`src/rtl/int_ctrl.sv`:
```
// int_ctrl: 8-source interrupt controller (PEND/ENABLE/EDGE/INSVC registers, one-level service FSM).
// Build option: define INT_SYNC_EN to pass irq_src through a two-flop synchronizer first.
module int_ctrl #(
  parameter logic [1:0] BANK = 2'd0
) (
  input  logic       clk,
  input  logic       reset,
  input  logic       pause,
  input  logic [7:0] irq_src,
  input  logic [4:0] io_writeaddr,
  input  logic [7:0] io_writedata,
  input  logic       io_write_en,
  input  logic [4:0] io_readaddr,
  output logic [7:0] io_readdata,
  output logic [7:0] io_interrupts,
  input  logic       int_taken,
  input  logic       retint,
  output logic [2:0] int_vector
);

  typedef enum logic {IDLE = 1'b0, ACTIVE = 1'b1} state_t;

  state_t     state_q, state_d;
  logic [7:0] pend_q, pend_d;
  logic [7:0] enable_q, enable_d;
  logic [7:0] edge_q, edge_d;
  logic [7:0] prev_q, prev_d;
  logic [7:0] rdata_q, rdata_d;
  logic [2:0] vec_q, vec_d;

  logic [7:0] src_s;
  logic [7:0] set_s;
  logic [7:0] clr_s;
  logic [7:0] masked_s;
  logic [7:0] insvc_s;
  logic       wr_hit_s;
  logic       rd_hit_s;
  logic       ret_clr_s;

  function automatic logic [2:0] lowest_set(input logic [7:0] v);
    logic [2:0] idx;
    idx = 3'd0;
    for (int i = 7; i >= 0; i--) begin
      idx = v[i] ? 3'(i) : idx;
    end
    return idx;
  endfunction

`ifdef INT_SYNC_EN
  logic [7:0] sync1_q, sync1_d;
  logic [7:0] sync2_q, sync2_d;

  // Synchronizer next-state, frozen while paused
  always_comb begin
    sync1_d = pause ? sync1_q : irq_src;
    sync2_d = pause ? sync2_q : sync1_q;
  end

  // Synchronizer flops
  always_ff @(posedge clk) begin
    if (reset) begin
      sync1_q <= 8'h00;
      sync2_q <= 8'h00;
    end else begin
      sync1_q <= sync1_d;
      sync2_q <= sync2_d;
    end
  end

  assign src_s = sync2_q;
`else
  assign src_s = irq_src;
`endif

  // Address decode, set/clear vectors and status views
  always_comb begin
    wr_hit_s  = io_write_en && (io_writeaddr[4:3] == BANK);
    rd_hit_s  = (io_readaddr[4:3] == BANK);
    masked_s  = pend_q & enable_q;
    insvc_s   = {(state_q == ACTIVE), 4'b0000, vec_q};
    set_s     = (edge_q & src_s & ~prev_q) | (~edge_q & src_s);
    ret_clr_s = (state_q == ACTIVE) && retint && edge_q[vec_q];
    clr_s     = (wr_hit_s && (io_writeaddr[2:0] == 3'd0)) ? io_writedata : 8'h00;
    clr_s     = clr_s | (ret_clr_s ? (8'h01 << vec_q) : 8'h00);
  end

  // Register file and read-port next-state; set is applied after clear so it wins
  always_comb begin
    pend_d   = pend_q;
    enable_d = enable_q;
    edge_d   = edge_q;
    prev_d   = prev_q;
    rdata_d  = rdata_q;
    if (pause) begin
      pend_d = pend_q;
    end else begin
      pend_d   = (pend_q & ~clr_s) | set_s;
      enable_d = (wr_hit_s && (io_writeaddr[2:0] == 3'd1)) ? io_writedata : enable_q;
      edge_d   = (wr_hit_s && (io_writeaddr[2:0] == 3'd2)) ? io_writedata : edge_q;
      prev_d   = src_s;
      if (rd_hit_s) begin
        case (io_readaddr[2:0])
          3'd0:    rdata_d = pend_q;
          3'd1:    rdata_d = enable_q;
          3'd2:    rdata_d = edge_q;
          3'd3:    rdata_d = insvc_s;
          default: rdata_d = 8'h00;
        endcase
      end else begin
        rdata_d = 8'h00;
      end
    end
  end

  // Service FSM: one interrupt in service at a time, no nesting
  always_comb begin
    state_d = state_q;
    vec_d   = vec_q;
    case (state_q)
      IDLE: begin
        if (!pause && int_taken) begin
          state_d = ACTIVE;
          vec_d   = lowest_set(masked_s);
        end else begin
          state_d = IDLE;
        end
      end
      ACTIVE: begin
        if (!pause && retint) begin
          state_d = IDLE;
        end else begin
          state_d = ACTIVE;
        end
      end
      default: begin
        state_d = IDLE;
        vec_d   = 3'd0;
      end
    endcase
  end

  // State flops
  always_ff @(posedge clk) begin
    if (reset) begin
      state_q  <= IDLE;
      pend_q   <= 8'h00;
      enable_q <= 8'h00;
      edge_q   <= 8'h00;
      prev_q   <= 8'h00;
      rdata_q  <= 8'h00;
      vec_q    <= 3'd0;
    end else begin
      state_q  <= state_d;
      pend_q   <= pend_d;
      enable_q <= enable_d;
      edge_q   <= edge_d;
      prev_q   <= prev_d;
      rdata_q  <= rdata_d;
      vec_q    <= vec_d;
    end
  end

  assign io_interrupts = (state_q == IDLE) ? masked_s : 8'h00;
  assign io_readdata   = rdata_q;
  assign int_vector    = vec_q;

endmodule
```
`config.mk`:
```
export PLATFORM = asap7
export DESIGN_NAME = int_ctrl
export DESIGN_NICKNAME = d
export VERILOG_FILES = /design/src/rtl/int_ctrl.sv
export SDC_FILE = /design/constraint.sdc
export NUM_CORES = 1
export LEC_CHECK = 0
export ABC_AREA = 1
export BUFFER_PORTS_ARGS = -buffer_cell BUFx2_ASAP7_75t_R
export CORE_ASPECT_RATIO = 1.25
export CORE_MARGIN = 1.5
export CORE_UTILIZATION = 57
export CORNER = BC
export DETAILED_ROUTE_END_ITERATION = 10
export GPL_ROUTABILITY_DRIVEN = 1
export PLACE_DENSITY_LB_ADDON = 0.3
export REMOVE_ABC_BUFFERS = 1
export SYNTH_ARGS = -nofsm -noshare
export SYNTH_HDL_FRONTEND = slang
export SYNTH_SLANG_ARGS = --single-unit
```
`constraint.sdc`:
```
# times in ps, capacitances in fF
create_clock -name clk -period 183 [get_ports clk]
set_input_delay 0 -clock clk [delete_from_list [all_inputs] [get_ports clk]]
set_output_delay 0 -clock clk [all_outputs]
set_load 1 [all_outputs]
```
`asap7_excerpts/config.mk`:
```
# From asap7/config.mk (excerpt)
# A value set with ?= is a default, which the design's own settings replace.
export DONT_USE_CELLS          = *x1p*_ASAP7* *xp*_ASAP7*
export DONT_USE_CELLS          += SDF* ICG*
export MIN_ROUTING_LAYER       ?= M2
export MIN_CLK_ROUTING_LAYER   ?= M4
export MAX_ROUTING_LAYER       ?= M7
```
`asap7_excerpts/tech.lef`:
```
# From asap7/lef/asap7_tech_1x_201209.lef (excerpt)
LAYER M2
  TYPE ROUTING ;
  DIRECTION HORIZONTAL ;
  WIDTH 0.018 ;
  PITCH 0.045 0.036 ;
END M2
LAYER M3
  TYPE ROUTING ;
  DIRECTION VERTICAL ;
  PITCH 0.036 ;
  WIDTH 0.018 ;
END M3
LAYER M4
  TYPE ROUTING ;
  DIRECTION HORIZONTAL ;
  PITCH 0.048 ;
  WIDTH 0.024 ;
END M4
LAYER M5
  TYPE ROUTING ;
  DIRECTION VERTICAL ;
  PITCH 0.048 ;
  WIDTH 0.024 ;
END M5
LAYER M6
  TYPE ROUTING ;
  DIRECTION HORIZONTAL ;
  PITCH 0.064 ;
  WIDTH 0.032 ;
END M6
LAYER M7
  TYPE ROUTING ;
  DIRECTION VERTICAL ;
  PITCH 0.064 ;
  WIDTH 0.032 ;
  TYPE ROUTING ;
  DIRECTION VERTICAL ;
END M7
# From asap7/lef/asap7sc7p5t_28_R_1x_220121a.lef (excerpt)
SITE asap7sc7p5t
  CLASS CORE ;
  SIZE 0.054 BY 0.270 ;
END asap7sc7p5t
```
`asap7_excerpts/setRC.tcl`:
```
# From asap7/setRC.tcl (excerpt)
# Resistance in kohm and capacitance in fF, per um of wire. Final timing uses extracted values instead.
set_layer_rc -layer M2 -resistance 4.62311E-02 -capacitance 1.84542E-01
set_layer_rc -layer M3 -resistance 3.63251E-02 -capacitance 1.53955E-01
set_layer_rc -layer M4 -resistance 2.03083E-02 -capacitance 1.89434E-01
set_layer_rc -layer M5 -resistance 1.93005E-02 -capacitance 1.71593E-01
set_layer_rc -layer M6 -resistance 1.18619E-02 -capacitance 1.76146E-01
set_layer_rc -layer M7 -resistance 1.25311E-02 -capacitance 1.47030E-01
set_wire_rc -signal -resistance 3.23151E-02 -capacitance 1.73323E-01
set_wire_rc -clock -resistance 5.13971E-02 -capacitance 1.44549E-01
```
`asap7_excerpts/cells.lib`:
```
/* Parts of the Liberty data used for synthesis and timing (excerpt, values as in the source).
   Cells: for some kinds of gate, the type with the most instances after synthesis (run 1). Some
   cells of the worst setup path after synthesis (run 1) are included. Delay tables are given for
   some arcs of that path, cut to the rows and columns near its slews and loads. Units and nominal
   conditions, the same in each file, are given once. Other cells, attributes and tables are
   omitted. */
/* asap7/lib/NLDM/asap7sc7p5t_AO_RVT_FF_nldm_211120.lib.gz */
library (asap7sc7p5t_AO_RVT_FF_nldm_211120) {
  delay_model : table_lookup;
  capacitive_load_unit (1,ff);
  leakage_power_unit : "1pW";
  time_unit : "1ps";
  voltage_unit : "1V";
  nom_temperature : 0;
  nom_voltage : 0.77;
  operating_conditions (PVT_0P77V_0C) {
    process : 1;
    temperature : 0;
    voltage : 0.77;
  }
  lu_table_template (delay_template_7x7_x1) {
    variable_1 : input_net_transition;
    variable_2 : total_output_net_capacitance;
  }
  cell (AOI21x1_ASAP7_75t_R) {
    area : 0.11664;
    leakage_power () {
      value : 80.7926;
    }
    pin (Y) {
      direction : output;
      function : "(!A1 * !B) + (!A2 * !B)";
      timing () {
        related_pin : "A2";
        timing_sense : negative_unate;
        timing_type : combinational;
        cell_fall (delay_template_7x7_x1) {
          index_1 ("10, 20");
          index_2 ("0.36, 0.72");
          values ( \
            "6.09042, 6.92913", \
            "7.27869, 8.257" \
          );
        }
      }
    }
    pin (A1) {
      direction : input;
      capacitance : 1.23979;
    }
    pin (A2) {
      direction : input;
      capacitance : 1.08977;
    }
    pin (B) {
      direction : input;
      capacitance : 1.24162;
    }
  }
}
/* asap7/lib/NLDM/asap7sc7p5t_INVBUF_RVT_FF_nldm_220122.lib.gz */
library (asap7sc7p5t_INVBUF_RVT_FF_nldm_211120) {
  lu_table_template (delay_template_7x7_x1) {
    variable_1 : input_net_transition;
    variable_2 : total_output_net_capacitance;
  }
  cell (BUFx6f_ASAP7_75t_R) {
    area : 0.1458;
    pin (Y) {
      direction : output;
      function : "A";
      timing () {
        related_pin : "A";
        timing_sense : positive_unate;
        timing_type : combinational;
        cell_fall (delay_template_7x7_x1) {
          index_1 ("10, 20");
          index_2 ("5.76, 11.52, 23.04");
          values ( \
            "14.9841, 17.745, 22.5971", \
            "18.0847, 20.795, 25.6444" \
          );
        }
      }
    }
    pin (A) {
      direction : input;
      capacitance : 1.33316;
    }
  }
  cell (INVx1_ASAP7_75t_R) {
    area : 0.04374;
    leakage_power () {
      value : 32.6162;
    }
    pin (Y) {
      direction : output;
      function : "!A";
    }
    pin (A) {
      direction : input;
      capacitance : 0.683716;
    }
  }
}
/* asap7/lib/NLDM/asap7sc7p5t_OA_RVT_FF_nldm_211120.lib.gz */
library (asap7sc7p5t_OA_RVT_FF_nldm_211120) {
  lu_table_template (delay_template_7x7_x1) {
    variable_1 : input_net_transition;
    variable_2 : total_output_net_capacitance;
  }
  cell (OAI21x1_ASAP7_75t_R) {
    area : 0.11664;
    leakage_power () {
      value : 91.5746;
    }
    pin (Y) {
      direction : output;
      function : "(!A1 * !A2) + (!B)";
      timing () {
        related_pin : "A2";
        timing_sense : negative_unate;
        timing_type : combinational;
        cell_rise (delay_template_7x7_x1) {
          index_1 ("10, 20, 40");
          index_2 ("0.72, 1.44");
          values ( \
            "8.79694, 10.7015", \
            "10.6223, 12.7978", \
            "13.2696, 15.9262" \
          );
        }
      }
    }
    pin (A1) {
      direction : input;
      capacitance : 1.23921;
    }
    pin (A2) {
      direction : input;
      capacitance : 1.07892;
    }
    pin (B) {
      direction : input;
      capacitance : 1.37889;
    }
  }
}
/* asap7/lib/NLDM/asap7sc7p5t_SIMPLE_RVT_FF_nldm_211120.lib.gz */
library (asap7sc7p5t_SIMPLE_RVT_FF_nldm_250407) {
  lu_table_template (delay_template_7x7) {
    variable_1 : input_net_transition;
    variable_2 : total_output_net_capacitance;
  }
  cell (NAND2x1_ASAP7_75t_R) {
    area : 0.08748;
    cell_leakage_power : 73.0228;
    leakage_power () {
      value : 73.0228;
    }
    pin (Y) {
      direction : output;
      function : "(!A) + (!B)";
    }
    pin (A) {
      direction : input;
      capacitance : 1.07898;
    }
    pin (B) {
      direction : input;
      capacitance : 1.08055;
    }
  }
  cell (NAND2x2_ASAP7_75t_R) {
    area : 0.1458;
    pin (Y) {
      direction : output;
      function : "(!A) + (!B)";
      timing () {
        related_pin : "A";
        timing_sense : negative_unate;
        timing_type : combinational;
        cell_fall (delay_template_7x7) {
          index_1 ("5, 10");
          index_2 ("1.44, 2.88");
          values ( \
            "5.64315, 7.15703", \
            "6.47203, 8.15721" \
          );
        }
      }
    }
    pin (A) {
      direction : input;
      capacitance : 2.09909;
    }
    pin (B) {
      direction : input;
      capacitance : 2.22176;
    }
  }
  cell (NOR2x1_ASAP7_75t_R) {
    area : 0.08748;
    pin (Y) {
      direction : output;
      function : "(!A * !B)";
      timing () {
        related_pin : "B";
        timing_sense : negative_unate;
        timing_type : combinational;
        cell_fall (delay_template_7x7) {
          index_1 ("10, 20");
          index_2 ("0.72, 1.44, 2.88");
          values ( \
            "7.09374, 9.07232, 12.5792", \
            "8.81029, 11.4265, 15.6103" \
          );
        }
      }
    }
    pin (A) {
      direction : input;
      capacitance : 1.08944;
    }
    pin (B) {
      direction : input;
      capacitance : 1.10419;
    }
  }
}
/* asap7/lib/NLDM/asap7sc7p5t_SEQ_RVT_FF_nldm_220123.lib */
library (asap7sc7p5t_SEQ_RVT_FF_nldm_220123) {
  lu_table_template (delay_template_7x7) {
    variable_1 : input_net_transition;
    variable_2 : total_output_net_capacitance;
  }
  cell (DFFHQNx1_ASAP7_75t_R) {
    area : 0.2916;
    leakage_power () {
      value : 150.698;
    }
    pin (QN) {
      direction : output;
      function : "IQN";
      timing () {
        related_pin : "CLK";
        timing_sense : non_unate;
        timing_type : rising_edge;
        cell_fall (delay_template_7x7) {
          index_1 ("5, 10");
          index_2 ("0.72, 1.44");
          values ( \
            "32.221, 35.789", \
            "33.746, 37.3171" \
          );
        }
      }
    }
    pin (CLK) {
      direction : input;
      capacitance : 0.52201;
    }
    pin (D) {
      direction : input;
      capacitance : 0.62135;
    }
    ff (IQN,IQNN) {
      clocked_on : "CLK";
      next_state : "!D";
    }
  }
}
```
=== Use of the excerpt's cells after synthesis (run 1) ===
{| class="wikitable"
|+ Instances and area
! cell type !! number !! area of all instances (um^2)
|-
| INVx1 || 58 || 2.537
|-
| AOI21x1 || 50 || 5.832
|-
| DFFHQNx1 || 44 || 12.830
|-
| NAND2x1 || 42 || 3.674
|-
| OAI21x1 || 25 || 2.916
|-
| NOR2x1 || 20 || 1.750
|-
| BUFx6f || 6 || 0.875
|-
| NAND2x2 || 2 || 0.292
|-
| other types (19) || 86 || 9.594
|-
| total || 333 || 40.299
|}

=== Cell delays on the worst setup path before layout (run 1) ===
No wires, ideal clock.

* Kind: register -> register
* Launch clock arrival: 0.0 ps

{| class="wikitable"
|+ Arcs
! cell type !! timing arc !! transitions !! slew at the input (ps) !! output load (fF) !! cell delay (ps)
|-
| DFFHQNx1 || CLK->QN || rise->fall || 0.0 || 1.33 || 33.7
|-
| BUFx6f || A->Y || fall->fall || 16.7 || 9.89 || 19.0
|-
| INVx5 || A->Y || fall->rise || 12.0 || 3.68 || 6.9
|-
| BUFx12f || A->Y || rise->rise || 8.0 || 9.50 || 13.9
|-
| NAND2x2 || A->Y || rise->fall || 9.2 || 1.09 || 5.9
|-
| AOI21x1 || A2->Y || fall->rise || 7.2 || 2.18 || 11.9
|-
| NOR2x1 || B->Y || rise->fall || 18.7 || 1.09 || 9.9
|-
| AOI21x1 || A2->Y || fall->rise || 12.7 || 4.89 || 20.1
|-
| AOI21x1 || A1->Y || rise->fall || 35.2 || 1.08 || 12.7
|-
| OAI21x1 || A2->Y || fall->rise || 15.4 || 1.09 || 10.8
|-
| AOI21x1 || A2->Y || rise->fall || 13.9 || 0.62 || 7.2
|}

* Arrival time: 152.1 ps
* Data required time: 171.5 ps
* Path slack: 19.4 ps

==> impl_metrics.py, run 1 <==
metrics = {
    "outcome": {
        "outcome": "complete, no violations",
    },
    "synth": {
        "syn-instance-count": 333,
        "synth_ff_type": "DFFHQNx1",
        "syn_area_sq_um": 40.3,
        "yosysSeqAreaShare_pct": 31.8,
        "yosys_warnings": 1,
        "ys_types": 27,
        "asyncSetResetFlopFracSynth_pct": 0,
        "syn_area_per_cell_sq_um": 0.121,
        "synth_seq_cells": 44,
    },
    "route": {
        "wirelength_microns": 896,
        "vias_per_cell": 6.16,
        "wl_m2_microns": 322,
        "wl_per_cell_microns": 1.70,
        "drc": 0,
        "first_pass_iters": 4,
        "wl_m4_microns": 87,
        "drt-initial-drc-count": 34,
        "detail-route-antenna-nets": 0,
        "route.m3.wl_microns": 454,
        "vias": 3247,
    },
    "placement": {
        "place_inst": 446,
        "io_buffers": 50,
        "detailedPlace.worstSlack_ps": 6.96,
        "place_hpwl_microns": 653,
        "routabilityCongestion": 0.550,
    },
    "global_routing": {
        "grt_usage_pct": 8.68,
        "grt_max_degree": 23,
        "grt_pass1_vias": 3245,
        "grt_overflow_total": 0,
        "grt_pass1_wl_mm": 1.47,
    },
    "sta": {
        "hold_viol_final": 0,
        "drv_slew": 0,
        "hold_slack_ps": 2.07,
        "worst_slack_ps": 5.78,
        "tightest_slew_ps": 81.6,
        "fin_skew_ps": 4.22,
        "rsz0062_at_grt": "no",
        "setup_viol": 0,
        "slew_headroom_pct": 74.5,
        "min_period_over_period_pct": 96.8,
        "layout_min_cycle_time_ps": 177,
        "tns_ps": 0,
        "fmax_ghz": 5.64,
    },
    "setup_path": {
        "worstSetupStartpointType": "flop",
        "crit_family": "compound AO/OA/AOI/OAI gates",
        "slowest_stage": "DFFHQNx2",
        "criticalPathCategory": "flop to flop",
        "crit_path_max_incr_delay_ps": 55,
        "cp_num_buf_inv": 1,
        "critPathArrivalTime_ps": 206,
        "crit_top_cell": "AOI21x1",
        "worstSetupEndpointType": "flop",
        "critical_path.cell_chain": "BUFx3, NAND2x1, AOI21x1, OAI21x1, AOI21x1, AOI21x1, OAI21x1, AOI21x1",
        "required_ps": 212,
        "worstPathMaxFanout": 7,
    },
    "clocking": {
        "clock-sinks": 44,
        "h-tree-depth": 2,
        "cts_tree": "done",
        "cts_made_buffers": 5,
        "cts_setup_buffers": 0,
        "clock_latency_ps": 42,
        "clockBufferDepth": 2,
        "clk_pin_slew_ps": 31,
        "cts_root_buffer": "BUFx2",
    },
    "power": {
        "power_mw": 0.757,
        "power.density_nw_per_um2": 14900,
        "peakVddDrop_uv": 7130,
        "leakage_nw": 31.1,
    },
    "floorplanning": {
        "fp-row-count": 34,
        "core_sq_um": 68.9,
        "die-area_sq_um": 130,
        "die_w_microns": 10.5,
        "start_util_pct": 58.5,
        "die_y_microns": 12.4,
        "io_pins": 51,
    },
    "job": {
        "drv_cap": 0,
    },
    "final_layout": {
        "drive_above_1_share_pct": 37.3,
        "final_common_cell": "BUFx2",
        "n_antenna_cell": 0,
        "nets": 490,
        "final_cells": 527,
        "layout_common_cells": "128 x BUFx2, 58 x INVx1, 50 x AOI21x1",
        "area_growth_pct": 26.2,
    },
    "hold_path": {
        "hp-class": "input port to flop",
    },
}
==> state kept, by name (all words and copies together) (netlist names) <==
signal / cells
state_q: 1
io_readdata: 8
int_vector: 3
edge_q: 8
pend_q: 8
prev_q: 8
enable_q: 8
==> timing repair <==
action                                 in CTS  in global routing
hold buffers                               73                  0
setup endpoints to repair                   0                  4
endpoints found under the hold margin      41                  0
gates resized for setup                     0                  1
==> synth_stat cells, types with 2 or more instances <==
library cell | count | area [sq um]
INVx1 | 58 | 2.54
AOI21x1 | 50 | 5.83
DFFHQNx1 | 44 | 12.8
NAND2x1 | 42 | 3.67
OAI21x1 | 25 | 2.92
NOR2x1 | 20 | 1.75
AND2x2 | 17 | 1.49
AND3x1 | 13 | 1.14
AO21x1 | 13 | 1.14
AO32x1 | 11 | 1.28
AOI211x1 | 7 | 1.22
BUFx6f | 6 | 0.875
BUFx12f | 4 | 1.05
BUFx2 | 4 | 0.292
AO22x1 | 3 | 0.394
INVx2 | 2 | 0.117
INVx5 | 2 | 0.204
NAND2x2 | 2 | 0.292
OA21x2 | 2 | 0.204
==> where the power goes <==
| group | switching [mW] | internal, mW |
|---|---|---|
| Combinational | 0.0733 | 0.0591 |
| Clock | 0.124 | 0.124 |
| Sequential | 0.00487 | 0.371 |
==> cell type report <==
class / count / area [sq um]
Fill cell: 385 / 18.1
Clock buffer: 8 / 0.948
Timing Repair Buffer: 133 / 9.90
Inverter: 64 / 3.02
Multi-Input combinational cell: 210 / 22.1
Tap cell: 68 / 1.98
Sequential cell: 44 / 12.8
==> worst min-delay path, delay by kind of cell <==
| family | cells | cell delay [ps] |
|---|---|---|
| compound gates | 2 | 19 |
| simple gates | 1 | 26 |
| buf+inv | 1 | 11 |
==> per-stage QoR <==
stage               utilization (%)  area [sq um]
floorplan                         -          38.0
global placement               64.7          44.6
detailed placement             64.7          44.6
CTS                            73.8          50.8
global route                   73.8          50.8
finish                         73.8          50.8
==> worst paths after layout <==
| kind | slack, ps | cells after the start | from | end |
|---|---|---|---|---|
| setup / recovery | 6 | 8 | int_vector[0] | pend_q[5] |
| setup reg to reg | 6 | 8 | int_vector[0] | pend_q[5] |
| hold / removal | 2 | 4 | io_readaddr[3] | io_readdata[5] |
| hold reg to reg | 43 | 1 | enable_q[5] | enable_q[5] |
==> cells by family (layout without fill, tap and decap cells) <==
family          count (synthesis)  in the layout  share of synthesized area, %
simple gates                   99             99                          22.7
compound gates                111            111                          32.2
flops                          44             44                          31.8
buf+inv                        79            205                          13.2
==> routing by layer <==
| metal | vias up | global-route usage [%] | part of all wire, % |
|---|---|---|---|
| M4 | 26 | 2.22 | 9.7 |
| M1 | 1333 | - | - |
| M2 | 1694 | 18.2 | 36 |
| M7 | - | 0 | 0 |
| M5 | 0 | 2.32 | 3.7 |
| M3 | 194 | 19.1 | 51 |
| M6 | 0 | 0 | 0 |
No activity file was read; power rests on OpenSTA's default activity.
==> run 2, diff against run 1 <==
- ABC_AREA: 1 -> unset
- CORE_UTILIZATION: 57 -> 56
==> run 2 against run 1 <==
Sequential power increased by 4%. Cell count down 18%. Combinational power is 6% lower. Worst hold slack worse by 1.5 ps. Clock power is 2% higher. Area after synthesis is 13% lower. Via count decreased by 9.9%. Clock skew decreased by 0.23 ps. Setup slack gained 1.9 ps. Cell area is 13% lower. Critical path type unchanged. Critical path depth is 3 lower. Sequential share of layout area grew 3.8 points.
==> impl_metrics.py, run 2 <==
metrics = {
    "synth": {
        "synth_seq_cells": 44,
        "synth_area_leaders": "DFFHQNx1 36%, OA211x2 14%, NAND2x1 8.0%",
        "ys_top_cells_by_count": "44 x DFFHQNx1, 43 x OA211x2, 32 x NAND2x1",
        "synth_area_leader_cell": "DFFHQNx1",
        "yosysSeqAreaShare_pct": 36.5,
        "syn-instance-count": 271,
        "syn_area_per_cell_sq_um": 0.130,
        "yosysMostFrequentCell": "DFFHQNx1",
        "synth_ff_type": "DFFHQNx1",
        "syn_area_sq_um": 35.2,
        "ys_types": 26,
        "synth_top_area_share_pct": 36.5,
        "asyncSetResetFlopFracSynth_pct": 0,
        "yosys_warnings": 1,
    },
    "clocking": {
        "cts_root_buffer": "BUFx2",
        "cts_hold_buf": 41,
        "post_cts_resized": 0,
        "h-tree-depth": 2,
        "cts_setup_buffers": 0,
        "cts_made_buffers": 5,
        "clock-sinks": 44,
        "clockBufferDepth": 2,
        "clock_latency_ps": 41,
        "cts_tree": "done",
        "clk_pin_slew_ps": 31,
    },
    "sta": {
        "fmax_ghz": 5.70,
        "fin_skew_ps": 3.99,
        "rsz0062_at_grt": "no",
        "setup_viol": 0,
        "layout_min_cycle_time_ps": 175,
        "drv_slew": 0,
        "tightest_slew_ps": 49.9,
        "min_period_over_period_pct": 95.8,
        "worst_slack_ps": 7.66,
        "slew_headroom_pct": 84.4,
        "hold_viol_final": 0,
        "tns_ps": 0,
    },
    "outcome": {
        "outcome": "complete, no violations",
    },
    "placement": {
        "io_buffers": 50,
        "routabilityCongestion": 0.557,
        "place_hpwl_microns": 608,
        "detailedPlace.worstSlack_ps": 13.4,
    },
    "power": {
        "switching_share_pct": 25.6,
        "pwr-share-seq_pct": 50.8,
        "p_comb_share_pct": 16.2,
        "power.density_nw_per_um2": 17400,
        "internal_power_mw": 0.571,
        "p_clk_share_pct": 33.1,
        "leakage_nw": 26.8,
        "switchingPower_mw": 0.196,
        "peakVddDrop_uv": 5220,
    },
    "final_layout": {
        "nets": 399,
        "area_growth_pct": 25.4,
        "layout_common_cells": "102 x BUFx2, 44 x DFFHQNx1, 43 x OA211x2",
        "fill_cells": 323,
        "drive_above_1_share_pct": 53.3,
        "n_antenna_cell": 0,
        "final_common_cell": "BUFx2",
    },
    "global_routing": {
        "grt_max_degree": 26,
        "grt_overflow_total": 0,
        "grt_pass1_vias": 2704,
        "grt_pass1_wl_mm": 1.27,
        "grt_usage_pct": 8.34,
    },
    "hold_path": {
        "hold_start": "io_readaddr[3]",
        "hp-class": "input port to flop",
    },
    "floorplanning": {
        "die-area_sq_um": 120,
        "core_sq_um": 61.1,
        "fp-row-count": 32,
        "start_util_pct": 57.5,
        "die_w_microns": 10.1,
        "die_y_microns": 11.9,
        "io_pins": 51,
    },
    "setup_path": {
        "worstPathMaxFanout": 6,
        "crit_path_start": "int_vector[0]",
        "crit_top_cell": "OA211x2",
        "worstSetupStartpointType": "flop",
        "critical_path.cell_chain": "INVx2, OA211x2, OA211x2, AO221x1, AOI21x1",
        "worstSetupEndpointType": "flop",
        "slowest_stage": "DFFHQNx1",
        "criticalPathCategory": "flop to flop",
        "critPathArrivalTime_ps": 205,
        "required_ps": 213,
        "reg2reg_from": "int_vector[0]",
        "crit_path_max_incr_delay_ps": 55,
    },
    "route": {
        "vias": 2925,
        "drt-initial-drc-count": 96,
        "vias_per_cell": 6.77,
        "detail-route-antenna-nets": 0,
        "wirelength_microns": 807,
        "wl_per_cell_microns": 1.87,
        "drc": 0,
        "first_pass_iters": 4,
    },
    "job": {
        "drv_cap": 0,
    },
}
[run 2: power by group through the flow]
stage               combinational [mW]  clock, mW  sequential [mW]
floorplan                       0.0624          0            0.402
global placement                 0.100          0            0.403
detailed placement               0.101          0            0.403
CTS                              0.121      0.254            0.389
global route                     0.130      0.263            0.390
finish                           0.124      0.254            0.390
[run 2: final timing paths]
kind	slack (ps)	to	cells past startpoint
max reg2reg	8	pend_q[4]	5
max	8	pend_q[4]	5
min reg2reg	37	io_readdata[2]	1
min	0.6	io_readdata[6]	4
[run 2: worst max-delay path, delay by kind of cell (launching register included)]
kind                   cells  cell delay, ps
flip-flops                 1              55
buffers and inverters      1              16
AO/OA/AOI/OAI              4              92
[run 2: through the flow]
stage | util (%) | instances | total power [mW] | hold slack (ps) | area (sq um)
4_1_cts | 71.5 | 427 | 0.764 | 0.0234 | 43.7
3_3_place_gp | 65.0 | 378 | 0.503 | 23.1 | 39.7
3_5_place_dp | 65.0 | 378 | 0.504 | 23.2 | 39.7
2_1_floorplan | - | 255 | 0.464 | -5.27 | 33.4
6_report | 72.1 | 432 | 0.767 | 0.608 | 44.1
5_1_grt | 72.1 | 432 | 0.783 | 0.227 | 44.1
[run 2: kinds of logic (layout without fill, tap and decap cells)]
family / after synthesis / after routing / share of synthesized area [%]
compound gates: 96 / 96 / 33.7
buf+inv: 49 / 146 / 9.08
flops: 44 / 44 / 36.5
simple gates: 82 / 82 / 20.7
[run 2: per-layer routing]
layer	global-route usage [%]	routed length, microns
M7	0	0
M2	18.3	296
M5	2.22	25
M6	0	0
M3	17.2	396
M4	2.79	89
[run 2: cell type report]
type	count	area [sq um]	share of cell area, %
well taps	64	1.87	4.23
inverters	33	1.49	3.37
repair buffers	105	7.79	17.7
multi-input cells	178	19.1	43.4
clock buffers	8	0.991	2.25
flip-flops and latches	44	12.8	29.1
